--- src/rtl/sequence_generator_pkg.sv ---
// Shared types and default parameter values for the serial sequence generator.
package sequence_generator_pkg;

  typedef enum logic [1:0] {
    IDLE = 2'b00,
    SEND = 2'b01,
    GAP  = 2'b10,
    DONE = 2'b11
  } state_e;

  localparam int unsigned PAT_W_DEF = 4;
  localparam int unsigned CNT_W_DEF = 8;
  localparam int unsigned GAP_DEF   = 2;

endpackage

--- src/rtl/seq_shift_reg.sv ---
// Parallel-load, MSB-first shift register holding the pattern being sent.
module seq_shift_reg
  import sequence_generator_pkg::*;
#(
  parameter int unsigned W = PAT_W_DEF
) (
  input  logic         clk,
  input  logic         rst,
  input  logic         load_i,
  input  logic         shift_i,
  input  logic [W-1:0] data_i,
  output logic         msb_o,
  output logic         next_o
);

  logic [W-1:0] sr_q;

  always_ff @(posedge clk) begin
    if (rst) begin
      sr_q <= '0;
    end else if (load_i) begin
      sr_q <= data_i;
    end else if (shift_i) begin
      sr_q <= {sr_q[W-2:0], 1'b0};
    end
  end

  assign msb_o  = sr_q[W-1];
  assign next_o = sr_q[W-2];

endmodule

--- src/rtl/sequence_generator.sv ---
// Serial pattern generator: sends a latched pattern MSB first, repeated with
// idle gaps, under ready/valid flow control, then pulses done.
module sequence_generator
  import sequence_generator_pkg::state_e,
         sequence_generator_pkg::IDLE,
         sequence_generator_pkg::SEND,
         sequence_generator_pkg::DONE;
#(
  parameter int unsigned PAT_W = sequence_generator_pkg::PAT_W_DEF,
  parameter int unsigned CNT_W = sequence_generator_pkg::CNT_W_DEF,
  parameter int unsigned GAP   = sequence_generator_pkg::GAP_DEF
) (
  input  logic             clk,
  input  logic             rst,
  input  logic             start,
  input  logic [PAT_W-1:0] pattern,
  input  logic [CNT_W-1:0] reps,
  input  logic             gap_bit,
  input  logic             ready,
  output logic             o,
  output logic             o_valid,
  output logic             busy,
  output logic             done
);

  localparam int unsigned      IDX_W    = (PAT_W > 1) ? $clog2(PAT_W) : 1;
  localparam logic [IDX_W-1:0] IDX_TOP  = IDX_W'(PAT_W - 1);
  localparam logic [3:0]       GAP_LAST = (GAP > 0) ? 4'(GAP - 1) : '0;

  state_e           state_q, state_d;
  logic [IDX_W-1:0] idx_q, idx_d;
  logic [CNT_W-1:0] rep_q, rep_d;
  logic [3:0]       gap_q, gap_d;
  logic [PAT_W-1:0] pat_q, pat_d;

  logic             sr_load, sr_shift, sr_msb, sr_next, msb_d;
  logic [PAT_W-1:0] sr_load_val;

  logic o_q, o_d, o_valid_q, o_valid_d, busy_q, busy_d, done_q, done_d;

  seq_shift_reg #(.W(PAT_W)) u_shift (
    .clk     (clk),
    .rst     (rst),
    .load_i  (sr_load),
    .shift_i (sr_shift),
    .data_i  (sr_load_val),
    .msb_o   (sr_msb),
    .next_o  (sr_next)
  );

  always_ff @(posedge clk) begin
    if (rst) begin
      state_q <= IDLE;
      idx_q   <= '0;
      rep_q   <= '0;
      gap_q   <= '0;
      pat_q   <= '0;
    end else begin
      state_q <= state_d;
      idx_q   <= idx_d;
      rep_q   <= rep_d;
      gap_q   <= gap_d;
      pat_q   <= pat_d;
    end
  end

  // The GAP state literal is package-qualified: the GAP parameter owns the bare name here.
  always_comb begin
    state_d     = state_q;
    idx_d       = idx_q;
    rep_d       = rep_q;
    gap_d       = gap_q;
    pat_d       = pat_q;
    sr_load     = 1'b0;
    sr_shift    = 1'b0;
    sr_load_val = pat_q;
    case (state_q)
      IDLE: begin
        if (start) begin
          state_d     = SEND;
          pat_d       = pattern;
          rep_d       = (reps == '0) ? CNT_W'(1) : reps;
          idx_d       = IDX_TOP;
          sr_load     = 1'b1;
          sr_load_val = pattern;
        end
      end
      SEND: begin
        if (ready) begin
          if (idx_q != '0) begin
            idx_d    = idx_q - 1'b1;
            sr_shift = 1'b1;
          end else if (rep_q > CNT_W'(1)) begin
            rep_d = rep_q - 1'b1;
            if (GAP > 0) begin
              state_d = sequence_generator_pkg::GAP;
              gap_d   = GAP_LAST;
            end else begin
              idx_d   = IDX_TOP;
              sr_load = 1'b1;
            end
          end else begin
            state_d = DONE;
          end
        end
      end
      sequence_generator_pkg::GAP: begin
        if (gap_q == '0) begin
          state_d = SEND;
          idx_d   = IDX_TOP;
          sr_load = 1'b1;
        end else begin
          gap_d = gap_q - 1'b1;
        end
      end
      DONE:    state_d = IDLE;
      default: state_d = IDLE;
    endcase
  end

  // Outputs are registered from next-state values so they line up with the state.
  always_comb begin
    msb_d = sr_msb;
    if (sr_load) begin
      msb_d = sr_load_val[PAT_W-1];
    end else if (sr_shift) begin
      msb_d = sr_next;
    end
    o_valid_d = (state_d == SEND);
    busy_d    = (state_d != IDLE);
    done_d    = (state_d == DONE);
    case (state_d)
      SEND:                        o_d = msb_d;
      sequence_generator_pkg::GAP: o_d = gap_bit;
      default:                     o_d = 1'b0;
    endcase
  end

  always_ff @(posedge clk) begin
    if (rst) begin
      o_q       <= 1'b0;
      o_valid_q <= 1'b0;
      busy_q    <= 1'b0;
      done_q    <= 1'b0;
    end else begin
      o_q       <= o_d;
      o_valid_q <= o_valid_d;
      busy_q    <= busy_d;
      done_q    <= done_d;
    end
  end

  assign o       = o_q;
  assign o_valid = o_valid_q;
  assign busy    = busy_q;
  assign done    = done_q;

endmodule

--- config.mk ---
export PLATFORM = ihp-sg13g2
export DESIGN_NAME = sequence_generator
export DESIGN_NICKNAME = d
export VERILOG_FILES = /design/src/rtl/sequence_generator_pkg.sv /design/src/rtl/seq_shift_reg.sv /design/src/rtl/sequence_generator.sv
export SDC_FILE = /design/constraint.sdc
export NUM_CORES = 1
export LEC_CHECK = 0
export BUFFER_PORTS_ARGS = -buffer_cell sg13g2_buf_2
export CORE_UTILIZATION = 50
export CTS_CLUSTER_DIAMETER = 60
export DETAILED_ROUTE_END_ITERATION = 7
export PLACE_DENSITY = 0.81
export SKIP_LAST_GASP = 1
export SYNTH_ARGS = -nofsm -noshare
export SYNTH_HDL_FRONTEND = slang
export SYNTH_HIERARCHICAL = 1
export SYNTH_SLANG_ARGS = --single-unit
--- constraint.sdc ---
create_clock -name clk -period 2.5 [get_ports clk]
set_input_delay 0.375 -clock clk [delete_from_list [all_inputs] [get_ports clk]]
set_output_delay 0.375 -clock clk [all_outputs]
set_load 0.01 [all_outputs]
; Word-level counts from Yosys, hierarchy flattened
; Cells that the tools add are included.
[word_totals]
output_inout_bits = 4
elab_cells = 74
reg_bits = 28
[classes]
eq_ne = 13
mux = 35
n_reduce_logical = 12
n_lt_le_gt_ge = 1
add_sub_neg = 3
[ops]
columns = cell, n
row1 = 8-bit 2-to-1 mux, 5
row2 = 4-bit 2-to-1 mux, 8
row3 = 2-bit 2-to-1 mux, 8
row4 = 8-bit one-hot mux with 2 select lines, 1
row5 = 5-bit AND reduction, 3
row6 = 2-bit != test (second input constant), 7
row7 = 2-bit nonzero test, 5
row8 = 2-bit equality test (second input constant), 4
row9 = 8-bit by 1-bit > comparator with 1-bit output (second input constant), 1
row10 = 8-bit logical NOT, 1
row11 = 1-bit 2-to-1 mux, 8
row12 = 2-bit one-hot mux with 4 select lines, 1
row13 = 4-bit one-hot mux with 2 select lines, 1
row14 = 8-bit by 1-bit subtractor with 8-bit output (second input constant), 1
row15 = 2-bit one-hot mux with 3 select lines, 1
row16 = 2-bit by 1-bit equality test with 1-bit output (second input constant), 2
row17 = 4-bit logical NOT, 1
row18 = 1-bit one-hot mux with 2 select lines, 2
row19 = 4-bit by 1-bit subtractor with 4-bit output (second input constant), 1
row20 = 3-bit nonzero test, 1
row21 = 2-bit logical NOT, 1
row22 = 2-bit by 1-bit subtractor with 2-bit output (second input constant), 1

; Longest topological paths before layout
; Gate-level depths: netlist (run 1).
[logic_depth]
depth_word = 7
mapped_depth = 8
depth_no_buf = 7

; Cells and area by module
; Netlist (run 1), hierarchy kept.
[modules_own_cells]
columns = module, instances, cells_per_inst, area_each_um2
row1 = sequence_generator, 1, 167, 2580.0
row2 = seq_shift_reg, 1, 21, 366.5

; Worst setup path after synthesis (run 1)
; Ideal clock, no wire load.
[synth_path]
kind = input to register
start = in start
end = reg o_q (netlist: o)
cell_stages = 6
t_required_ns = 2.372
slack_ns = 1.309
t_arrival_ns = 1.063
setup_time_ns = 0.128
cell_sequence = nand2b_1 -> nor2_2 -> a21o_1 -> buf_2 -> mux2_1 -> o21ai_1
[synth_via]
elab_chain_cells = 4
[synth_lines]
columns = element, line
row1 = "start, declared", sequence_generator.sv:15  ; input logic start,
row2 = 1-bit 2-to-1 mux, sequence_generator.sv:79  ; if (start) begin
row3 = 1-bit one-hot mux with 2 select lines, sequence_generator.sv:77  ; case (state_q)
row4 = net sr_load, sequence_generator.sv:36  ; logic sr_load, sr_shift, sr_msb, sr_next, msb_d;
row5 = 1-bit 2-to-1 mux, sequence_generator.sv:124  ; if (sr_load) begin
row6 = 1-bit one-hot mux with 2 select lines, sequence_generator.sv:132  ; case (state_d)
row7 = "end signal, assigned", sequence_generator.sv:141  ; o_q <= 1'b0;
row8 = "end signal, assigned", sequence_generator.sv:146  ; o_q <= o_d;
row9 = "end, declared", sequence_generator.sv:39  ; logic o_q, o_d, o_valid_q, o_valid_d, busy_q, busy_d, done_q, done_d;
; The timed path passes the listed nets, and every way through them passes these cells.
; A chain may end at the register's enable or synchronous reset.

; Worst setup path after layout (run 1)
[layout_path]
start = reg state_q[0]
end = reg rep_q[6]
[layout_via]
elab_chain_cells = 3
[layout_lines]
columns = element, line
row1 = "start, declared", sequence_generator.sv:30  ; state_e state_q, state_d;
row2 = "start signal, assigned", sequence_generator.sv:59  ; state_q <= state_d;
row3 = 2-bit by 1-bit equality test with 1-bit output / 2-bit logical NOT (equally long branches), sequence_generator.sv:77
row4 = 2-bit != test (no source line) / 2-bit nonzero test (equally long branches), n/a
row5 = 5-bit AND reduction (no source line), n/a
row6 = "end signal, assigned", sequence_generator.sv:61  ; rep_q <= rep_d;
row7 = "end, declared", sequence_generator.sv:32  ; logic [CNT_W-1:0] rep_q, rep_d;
; Parallel ways exist; a longest one is shown, timed or not.

==> metrics, run 1 <==
Clock Sinks 28; Clock Skews 0.00253 ns; Worst IR Drop VDD 2050 uV; # port buffers 20; ANT cells 0; maximum buffer depth of the clock tree 2; main combinational cell family by area after synthesis simple AND/OR/NAND/NOR gates; Clk pwr share 0.159; Max Cap Viol 0; io pins 21; starting density of the core 0.538; outcome complete, no violations; Root Driver buf_4; Clk pin slew, worst setup/hold paths 0.05 ns; Starting DRT DRC Count 54; DR vias/cell 5.55; via count 1332; CTS tree built; core box area 0.00548 mm2; Die Width 112 um; Post-CTS Setup Inserts 0; Psw 0.215 mW; first-pass GRT wire length 7860 um; compound-gate portion of the synthesized area 0.163; GRT overflow 0; main flop type after synthesis dfrbpq_1; LEAKAGE 149 nW; Tcrit/Tclk final 0.566; share of cells above drive strength 1 0.133; worst min-delay path class reg2reg; DR WL Metal4 55 um; Avg Inst Size Synth 15.7 um2; Simple-Gate Fraction of Synth Area 0.251; Arr. time, crit path 1.49 ns; Routed WL 4630 um; clock latency on the worst-skew pair 0.20 ns; final number of max-transition violations 0; DRC viols 0; Mapped Cells 188; post-synthesis mux area share 0.0554; post-route ant nets 0; Final Hold Fails 0; Setup Crit Path Kind reg2reg; pins over their fanout limit 0; Detailed Place HPWL 3640 um; Seq. cell area 0.00137 mm2; setup TNS 0 ns; die area 0.0125 mm2; placed cells 235; count leader, synth dfrbpq_1; Yosys cell types 29; cts bufs inserted 5; DIE HEIGHT 112 um; Crit. End Element register; Area Growth Syn to Fin 13.6%; Pwr Total 1.03 mW; area of the multi-input gates 0.00138 mm2; Post-CTS Resized 0; TAP cells 0; cts hold-fix bufs 0; peak fanout along the critical path 8; top cells by count, synth dfrbpq_1 (28), o21ai_1 (17), a21oi_1 (16); pwr/cell area 308 mW/mm2; # rows 19; post-synthesis cell area 0.00295 mm2; drt wl/cell 19.3 um; DRT Pass-1 Iters 4; FF+latch count, synth 28; Reg2Reg Depth 6; sequential fraction of the synthesis area 0.466; GP Congestion 0.436; antenna violations before repair 0; min cycle time layout 1.42 ns; Metal3 wire length 1920 um; Internal Pwr Total 0.817 mW; cell taking the most area after synthesis dfrbpq_1; worst-margin pin slew 0.419 ns; Req. time, crit path 2.57 ns; hold depth 2; final setup vio count 0; switching share of power 0.208; RSZ-0062 raised after global routing false; vias in the first global route 1424; power share of the sequential group 0.656; fillcell total 286; H-tree depth 2; fmax 707 MHz; synth top area cells dfrbpq_1 (47%), mux2_1 (5.5%), o21ai_1 (5.2%); Final #Nets 259; Logic pwr share 0.185; yosys synthesis warning count 4; XOR/XNOR Fraction of Synth Area 0; total track usage 0.0558; CP Launch Type register; post-synth top area share 0.466; fin cells 240; Metal2 WL 2660 um; pin count of the biggest net entering global routing 9; Worst slew margin 0.833
-- path summary, 6_finish.rpt --
path	slack [ns]	to	startpoint
max	1.08	rep_q[6]	state_q[0]
min	0.29	gap_q[3]	gap_q[3]
max reg2reg	1.08	rep_q[6]	state_q[0]
min reg2reg	0.29	gap_q[3]	gap_q[3]
-- power by group through the flow --
stage	sequential [mW]	combinational [mW]	clock, mW
final	0.677	0.191	0.164
after CTS	0.676	0.190	0.171
after floorplan	0.682	0.153	0
after global routing	0.679	0.217	0.189
after detailed placement	0.685	0.189	0
after global placement	0.684	0.185	0
-- final cells by class --
| cell class | instances | area share |
|---|---|---|
| clock buffer | 5 | 0.0217 |
| inverter | 13 | 0.0211 |
| sequential | 28 | 0.410 |
| multi-input combinational | 137 | 0.413 |
| tie | 28 | 0.0607 |
| timing repair buffer | 29 | 0.0737 |
-- critical path, stage by stage (launching register included) --
cell and delay, ns:
dfrbpq_1 0.19, buf_1 0.15, nand3_1 0.13, a221oi_1 0.41, buf_1 0.23, a21o_1 0.13
a21oi_1 0.06
-- logic make-up after synthesis --
family	after synthesis
AO/OA/AOI/OAI	47
buffers and inverters	21
flip-flops	28
multiplexers	9
other	2
AND/OR/NAND/NOR	81
-- flip-flops by register name, summed over array words and instances (netlist names), 2 cells and up --
register      flops
rep_q             8
gap_q             4
pat_q             4
u_shift/sr_q      4
idx_q             2
state_q           2
-- placed cells by master (no fill, tap or decap), drive strengths merged --
cell	count
nor2b	8
nand3b	2
nand2b	14
a21oi	17
tiehi	28
nor2	15
nand2	14
or4	2
nor4	4
nor3	10
o21ai	17
a21o	9
mux2	9
buf	34
and3	1
and2	5
inv	13
dfrbpq	28
a22oi	2
a221oi	2
or2	2
nand3	4
-- metrics by stage --
stage | util | setup slack (ns) | hold slack [ns] | instance area, um2
finish | 0.611 | 1.08 | 0.294 | 3350
global route | 0.611 | 0.944 | 0.326 | 3350
CTS | 0.611 | 1.08 | 0.300 | 3350
detailed placement | 0.597 | 0.977 | 0.286 | 3270
global placement | 0.597 | 1.02 | 0.279 | 3270
floorplan | - | 1.31 | 0.263 | 3140
-- layer usage --
layer / track usage / up-vias / part of all wire
Metal1: - / 737 / -
Metal2: 0.145 / 581 / 0.57
Metal3: 0.0859 / 14 / 0.41
Metal4: 0 / 0 / 0.012
Metal5: 0 / - / 0
No activity file was read; power rests on OpenSTA's default activity.
==> run 2, diff against run 1 <==
--- a/config.mk
+++ b/config.mk
@@ -5,11 +5,12 @@
 export SDC_FILE = /design/constraint.sdc
 export NUM_CORES = 1
 export LEC_CHECK = 0
+export ABC_AREA = 1
 export BUFFER_PORTS_ARGS = -buffer_cell sg13g2_buf_2
 export CORE_UTILIZATION = 50
 export CTS_CLUSTER_DIAMETER = 60
 export DETAILED_ROUTE_END_ITERATION = 7
-export PLACE_DENSITY = 0.81
+export PLACE_DENSITY = 0.84
 export SKIP_LAST_GASP = 1
 export SYNTH_ARGS = -nofsm -noshare
 export SYNTH_HDL_FRONTEND = slang
==> constraint.sdc (replaced) <==
create_clock -name clk -period 1.25 [get_ports clk]
set_input_delay 0.1875 -clock clk [delete_from_list [all_inputs] [get_ports clk]]
set_output_delay 0.1875 -clock clk [all_outputs]
set_load 0.01 [all_outputs]
==> metrics, run 2 <==
Detailed Place HPWL 4060 um (+11%); most used cell, CP nor2_2; LEAKAGE 156 nW (+4.8%); H-tree depth 2 (unchanged); Arr. time, crit path 1.17 ns (-0.32 ns); Root Driver buf_4; pins over their fanout limit 0 (unchanged); Post-CTS Resized 0 (unchanged); post-synth top area share 0.448 (-0.0177); cts bufs inserted 5 (unchanged); via count 1511 (+13%); post-synthesis cell area 0.00306 mm2 (+3.9%); Post-CTS Setup Inserts 0 (unchanged); cell taking the most area after synthesis dfrbpq_1; post-synthesis mux area share 0 (-0.0554); drt wl/cell 17.7 um (-8.3%); cts hold-fix bufs 0 (unchanged); Crit. End Element register; post-route ant nets 0 (unchanged); synth top area cells dfrbpq_1 (45%), nand2_1 (11%), a21oi_1 (7.1%); Area Growth Syn to Fin 15.2%; main combinational cell family by area after synthesis simple AND/OR/NAND/NOR gates; antenna violations before repair 0 (unchanged); GRT overflow 0 (unchanged); Yosys cell types 24 (-17%); crit path cell chain inv_4, nand2_2, o21ai_1, nor2_2, inv_1, nor2_2, buf_2, nor2_1, nor3_1; # port buffers 20 (unchanged); Min Hold Slack 0.180 ns (-0.114 ns); TAP cells 0 (unchanged); DIE HEIGHT 113 um (+1.3%); Avg Inst Size Synth 13.4 um2 (-14%); RSZ-0062 raised after global routing false; top cells by count, synth nand2_1 (46), dfrbpq_1 (28), a21oi_1 (24); Routed WL 5020 um (+8.5%); Worst Path Buf+Inv 3 (+1); die area 0.0128 mm2 (+2.7%); Clock Skews 0.00320 ns (+0.000670 ns); Setup Crit Path Kind reg2reg; final setup vio count 0 (unchanged); Clk pin slew, worst setup/hold paths 0.05 ns (about the same); Die Width 113 um (+1.3%); main flop type after synthesis dfrbpq_1; Final #Nets 303 (+17%); CP Launch Type register; total track usage 0.0617 (+0.00590); Starting DRT DRC Count 101 (+87%); CP delay by family, top simple AND/OR/NAND/NOR gates; post-route setup slack 0.149 ns (-0.936 ns); XOR/XNOR Fraction of Synth Area 0.00948 (+0.00948); DRC viols 0 (unchanged); Mapped Cells 228 (+21%); worst-margin pin slew 0.215 ns (-0.204 ns); Seq. cell area 0.00137 mm2 (unchanged); sequential fraction of the synthesis area 0.448 (-0.0177); share of cells above drive strength 1 0.176 (+0.0427); peak fanout along the critical path 8 (unchanged); GP Congestion 0.456 (+4.7%); commonest cells after routing, fill and taps aside nand2_1 (46), dfrbpq_1 (28), tiehi (28); pin count of the biggest net entering global routing 9 (unchanged); final number of max-transition violations 0 (unchanged); Worst IR Drop VDD 6910 uV (+240%); Max Cap Viol 0 (unchanged); io pins 21 (unchanged); maximum buffer depth of the clock tree 2 (unchanged); Final Hold Fails 0 (unchanged); worst min-delay path class in2reg; fmax 908 MHz (+28%); # rows 20 (+1); clock latency on the worst-skew pair 0.20 ns (about the same); vias in the first global route 1585 (+11%); FF+latch count, synth 28 (unchanged); area of the multi-input gates 0.00149 mm2 (+7.6%); DRT Pass-1 Iters 4 (unchanged); max reg flops 8 (unchanged); count leader, synth nand2_1; Worst slew margin 0.914 (+0.0814); DP Worst Slack 0.164 ns (-0.813 ns); compound-gate portion of the synthesized area 0.111 (-0.0518); fillcell total 356 (+24%); outcome complete, no violations; ANT cells 0 (unchanged); slowest stage cell, crit path dfrbpq_1; Largest Register rep_q; DR vias/cell 5.32 (-4.1%); setup TNS 0 ns (unchanged); register-to-register setup slack 0.15 ns (-0.94 ns); max incr delay on CP 0.25 ns (-0.16 ns); first-pass GRT wire length 8770 um (+12%); Clock Sinks 28 (unchanged); Simple-Gate Fraction of Synth Area 0.366 (+0.114); Req. time, crit path 1.32 ns (-1.25 ns); min cycle time layout 1.10 ns (-0.314 ns); starting density of the core 0.521 (-0.0166); most common cell after layout, fill and taps aside nand2_1; CTS tree built; Tcrit/Tclk final 0.881 (+0.315); core box area 0.00588 mm2 (+7.2%); pwr/cell area 679 mW/mm2 (+120%); yosys synthesis warning count 4 (unchanged)
## run 2: changes by cell type after synthesis, moves of 5 or more
cell	previous run	this run
o21ai_1	17	11
a21o_1	9	0
nand2_1	14	46
nor2_1	13	18
mux2_1	9	0
inv_1	13	23
nand3_1	4	12
nor2_2	2	13
nand2b_1	14	9
a21oi_1	16	24
nand2_2	0	7
## run 2: worst paths after layout
check	from	to	cells past startpoint
min reg2reg	rep_q[3]	rep_q[3]	2
min	rst	rep_q[4]	2
max	state_q[1]	rep_q[0]	9
max reg2reg	state_q[1]	rep_q[0]	9
## run 2: layer usage
layer / GRT usage / vias up / wire (um)
Metal1: - / 837 / -
Metal2: 0.153 / 623 / 2600
Metal3: 0.0989 / 46 / 2180
Metal4: 0.00151 / 5 / 215
Metal5: 0 / - / 28
## run 2: kinds of logic (layout without fill, tap and decap cells)
family,after synthesis,after routing
AO/OA/AOI/OAI,37,37
XOR/XNOR,2,2
AND/OR/NAND/NOR,130,130
flip-flops,28,28
other,2,28
buffers and inverters,29,59
## run 2: final cells by class
| class | count | area share |
|---|---|---|
| clock buffer | 5 | 0.0206 |
| inverter | 25 | 0.0406 |
| multi-input combinational | 169 | 0.422 |
| sequential | 28 | 0.389 |
| tie | 28 | 0.0576 |
| timing repair buffer | 29 | 0.0705 |
## run 2: through the flow
| step | util | total power, mW | cell area [um2] | std cells |
|---|---|---|---|---|
| finish | 0.600 | 2.39 | 3530 | 284 |
| global route | 0.600 | 2.55 | 3530 | 284 |
| CTS | 0.600 | 2.41 | 3530 | 284 |
| detailed placement | 0.588 | 2.08 | 3450 | 279 |
| global placement | 0.588 | 2.06 | 3450 | 279 |
| floorplan | - | 1.92 | 3250 | 254 |
## run 2: report_power, final
group	total (mW)	internal, mW	switching (mW)
Clock	0.328	0.148	0.180
Sequential	1.45	1.39	0.0666
Combinational	0.615	0.235	0.380
==> run 3, diff against run 2 <==
--- a/config.mk
+++ b/config.mk
@@ -10,7 +10,8 @@
 export CORE_UTILIZATION = 50
 export CTS_CLUSTER_DIAMETER = 60
 export DETAILED_ROUTE_END_ITERATION = 7
-export PLACE_DENSITY = 0.84
+export MAX_ROUTING_LAYER = Metal4
+export PLACE_DENSITY = 0.75
 export SKIP_LAST_GASP = 1
 export SYNTH_ARGS = -nofsm -noshare
 export SYNTH_HDL_FRONTEND = slang
==> constraint.sdc (replaced) <==
create_clock -name clk -period 1.25 [get_ports clk]
set_input_delay 0 -clock clk [delete_from_list [all_inputs] [get_ports clk]]
set_output_delay 0 -clock clk [all_outputs]
set_load 0.01 [all_outputs]
==> metrics, run 3 (synthesis results as in run 2) <==
GP Congestion 0.569 (+25%); antenna violations before repair 0 (unchanged); cts bufs inserted 5 (unchanged); die area 0.0128 mm2 (unchanged); Arr. time, crit path 1.18 ns (about the same); DR WL Metal4 52 um (-76%); Clock Skews 0.00331 ns (+0.000111 ns); H-tree depth 2 (unchanged); register-to-register setup slack 0.14 ns (about the same); RR Startpoint state_q[1]; Metal2 WL 2470 um (-4.9%); pins over their fanout limit 0 (unchanged); Final Hold Fails 0 (unchanged); CTS tree built; Reg2Reg Depth 9 (unchanged); pwr/cell area 670 mW/mm2 (-1.3%); LEAKAGE 161 nW (+2.8%); DIE HEIGHT 113 um (unchanged); cts hold-fix bufs 1 (+1); max reg flops 8 (unchanged); final setup vio count 0 (unchanged); share of cells above drive strength 1 0.171 (-0.00473); Die Width 113 um (unchanged); Logic pwr share 0.254 (-0.003); final number of max-transition violations 0 (unchanged); DRT Pass-1 Iters 4 (unchanged); starting density of the core 0.521 (unchanged); CP delay by family, top simple AND/OR/NAND/NOR gates; Worst slew margin 0.911 (-0.00348); vias in the first global route 1506 (-5.0%); fin cells 286 (+0.70%); Pwr Total 2.38 mW (-0.64%); drt wl/cell 16.9 um (-4.3%); Clock Sinks 28 (unchanged); Seq. cell area 0.00137 mm2 (unchanged); Core Util, Final 0.604 (+0.00370); Clk pin slew, worst setup/hold paths 0.05 ns (about the same); Hold EP pat_q[2]; hold depth 3 (+1); slowest stage cell, crit path dfrbpq_1; via count 1469 (-2.8%); Tcrit/Tclk final 0.889 (+0.00781); Clk pwr share 0.136 (about the same); CP Launch Type register; Psw 0.611 mW (-2.4%); worst-margin pin slew 0.224 ns (+0.00872 ns); worst hold start pattern[2]; most used cell, CP nor2_2; GRT overflow 0 (unchanged); fillcell total 332 (-6.7%); Setup Crit Path Kind reg2reg; DR vias/cell 5.14 (-3.5%); maximum buffer depth of the clock tree 2 (unchanged); max incr delay on CP 0.25 ns (about the same); clock latency on the worst-skew pair 0.20 ns (about the same); power share of the sequential group 0.610 (+0.004); outcome complete, no violations; total track usage 0.0790 (+0.0173); peak fanout along the critical path 8 (unchanged); Internal Pwr Total 1.77 mW (about the same); Max Cap Viol 0 (unchanged); TAP cells 0 (unchanged); most common cell after layout, fill and taps aside nand2_1; # rows 20 (unchanged); Final #Nets 305 (+0.66%); ANT cells 0 (unchanged); DRC viols 0 (unchanged); Post-CTS Setup Inserts 0 (unchanged); # port buffers 20 (unchanged); worst min-delay path class in2reg; Metal3 wire length 2320 um (+6.1%); Crit. End Element register; setup TNS 0 ns (unchanged); Routed WL 4840 um (-3.6%); post-route ant nets 0 (unchanged); crit path cell chain inv_4, nand2_2, o21ai_1, nor2_2, inv_1, nor2_2, buf_1, a21oi_1, nor3_1; Post-CTS Resized 0 (unchanged); io pins 21 (unchanged); core box area 0.00588 mm2 (unchanged); Starting DRT DRC Count 81 (-20%); min cycle time layout 1.11 ns (+0.00976 ns); Req. time, crit path 1.32 ns (about the same); Detailed Place HPWL 3950 um (-2.8%); Area Growth Syn to Fin 15.9%; Root Driver buf_4; placed cells 280 (+0.36%); commonest cells after routing, fill and taps aside nand2_1 (46), dfrbpq_1 (28), tiehi (28); Worst Path Buf+Inv 3 (unchanged); Largest Register rep_q; r2r endpoint rep_q[3]; fmax 900 MHz (-0.88%); switching share of power 0.257 (-0.00475); pin count of the biggest net entering global routing 9 (unchanged); RSZ-0062 raised after global routing false; Worst IR Drop VDD 4230 uV (-39%); first-pass GRT wire length 8080 um (-7.9%); area of the multi-input gates 0.00149 mm2 (unchanged)
==> run 3: cell count changes in the layout (fill, tap and decap cells not counted), sizes merged <==
cell         before  now
buf              34   35
dlygate4sd3       0    1
==> run 3: area by class of cell <==
type,count,area share
Clock buffer,5,0.0204
Inverter,25,0.0404
Multi-Input combinational cell,169,0.419
Sequential cell,28,0.387
Tie cell,28,0.0573
Timing Repair Buffer,31,0.0762
==> run 3: metal layers <==
metal | track usage | part of all wire | up-vias
Metal5 | - | 0 | -
Metal4 | 0.00114 | 0.011 | 0
Metal3 | 0.0960 | 0.48 | 10
Metal2 | 0.134 | 0.51 | 620
Metal1 | - | - | 839
==> run 3: worst max-delay path by stage <==
stage                     from       end  depth (start not counted)
global placement    state_q[0]  rep_q[7]                          7
floorplan           state_q[1]         o                          8
global route        state_q[1]         o                          8
CTS                 state_q[1]         o                          8
detailed placement  state_q[1]  rep_q[3]                          9
finish              state_q[1]  rep_q[3]                          9
==> run 3: metrics by stage <==
step | instance area [um2] | hold slack [ns] | worst slack [ns]
finish | 3550 | 0.0303 | 0.139
global route | 3550 | 0.0267 | 0.0158
CTS | 3550 | 0.0220 | 0.147
detailed placement | 3460 | 0.166 | 0.166
global placement | 3460 | 0.157 | 0.158
floorplan | 3250 | 0.0527 | 0.314
==> run 3: power groups by stage <==
stage | logic [mW] | registers (mW) | clock network, mW
3_3_place_gp | 0.595 | 1.47 | 0
5_1_grt | 0.686 | 1.46 | 0.369
6_report | 0.604 | 1.45 | 0.325
4_1_cts | 0.598 | 1.45 | 0.340
3_5_place_dp | 0.593 | 1.47 | 0
2_1_floorplan | 0.467 | 1.45 | 0
==> run 3: tightest hold or removal path, delay by kind of cell <==
family	cells	cell delay, ns
and+or+nand+nor	1	0.03
AOI/OAI and AO/OA	1	0.11
buffers and inverters	1	0.06
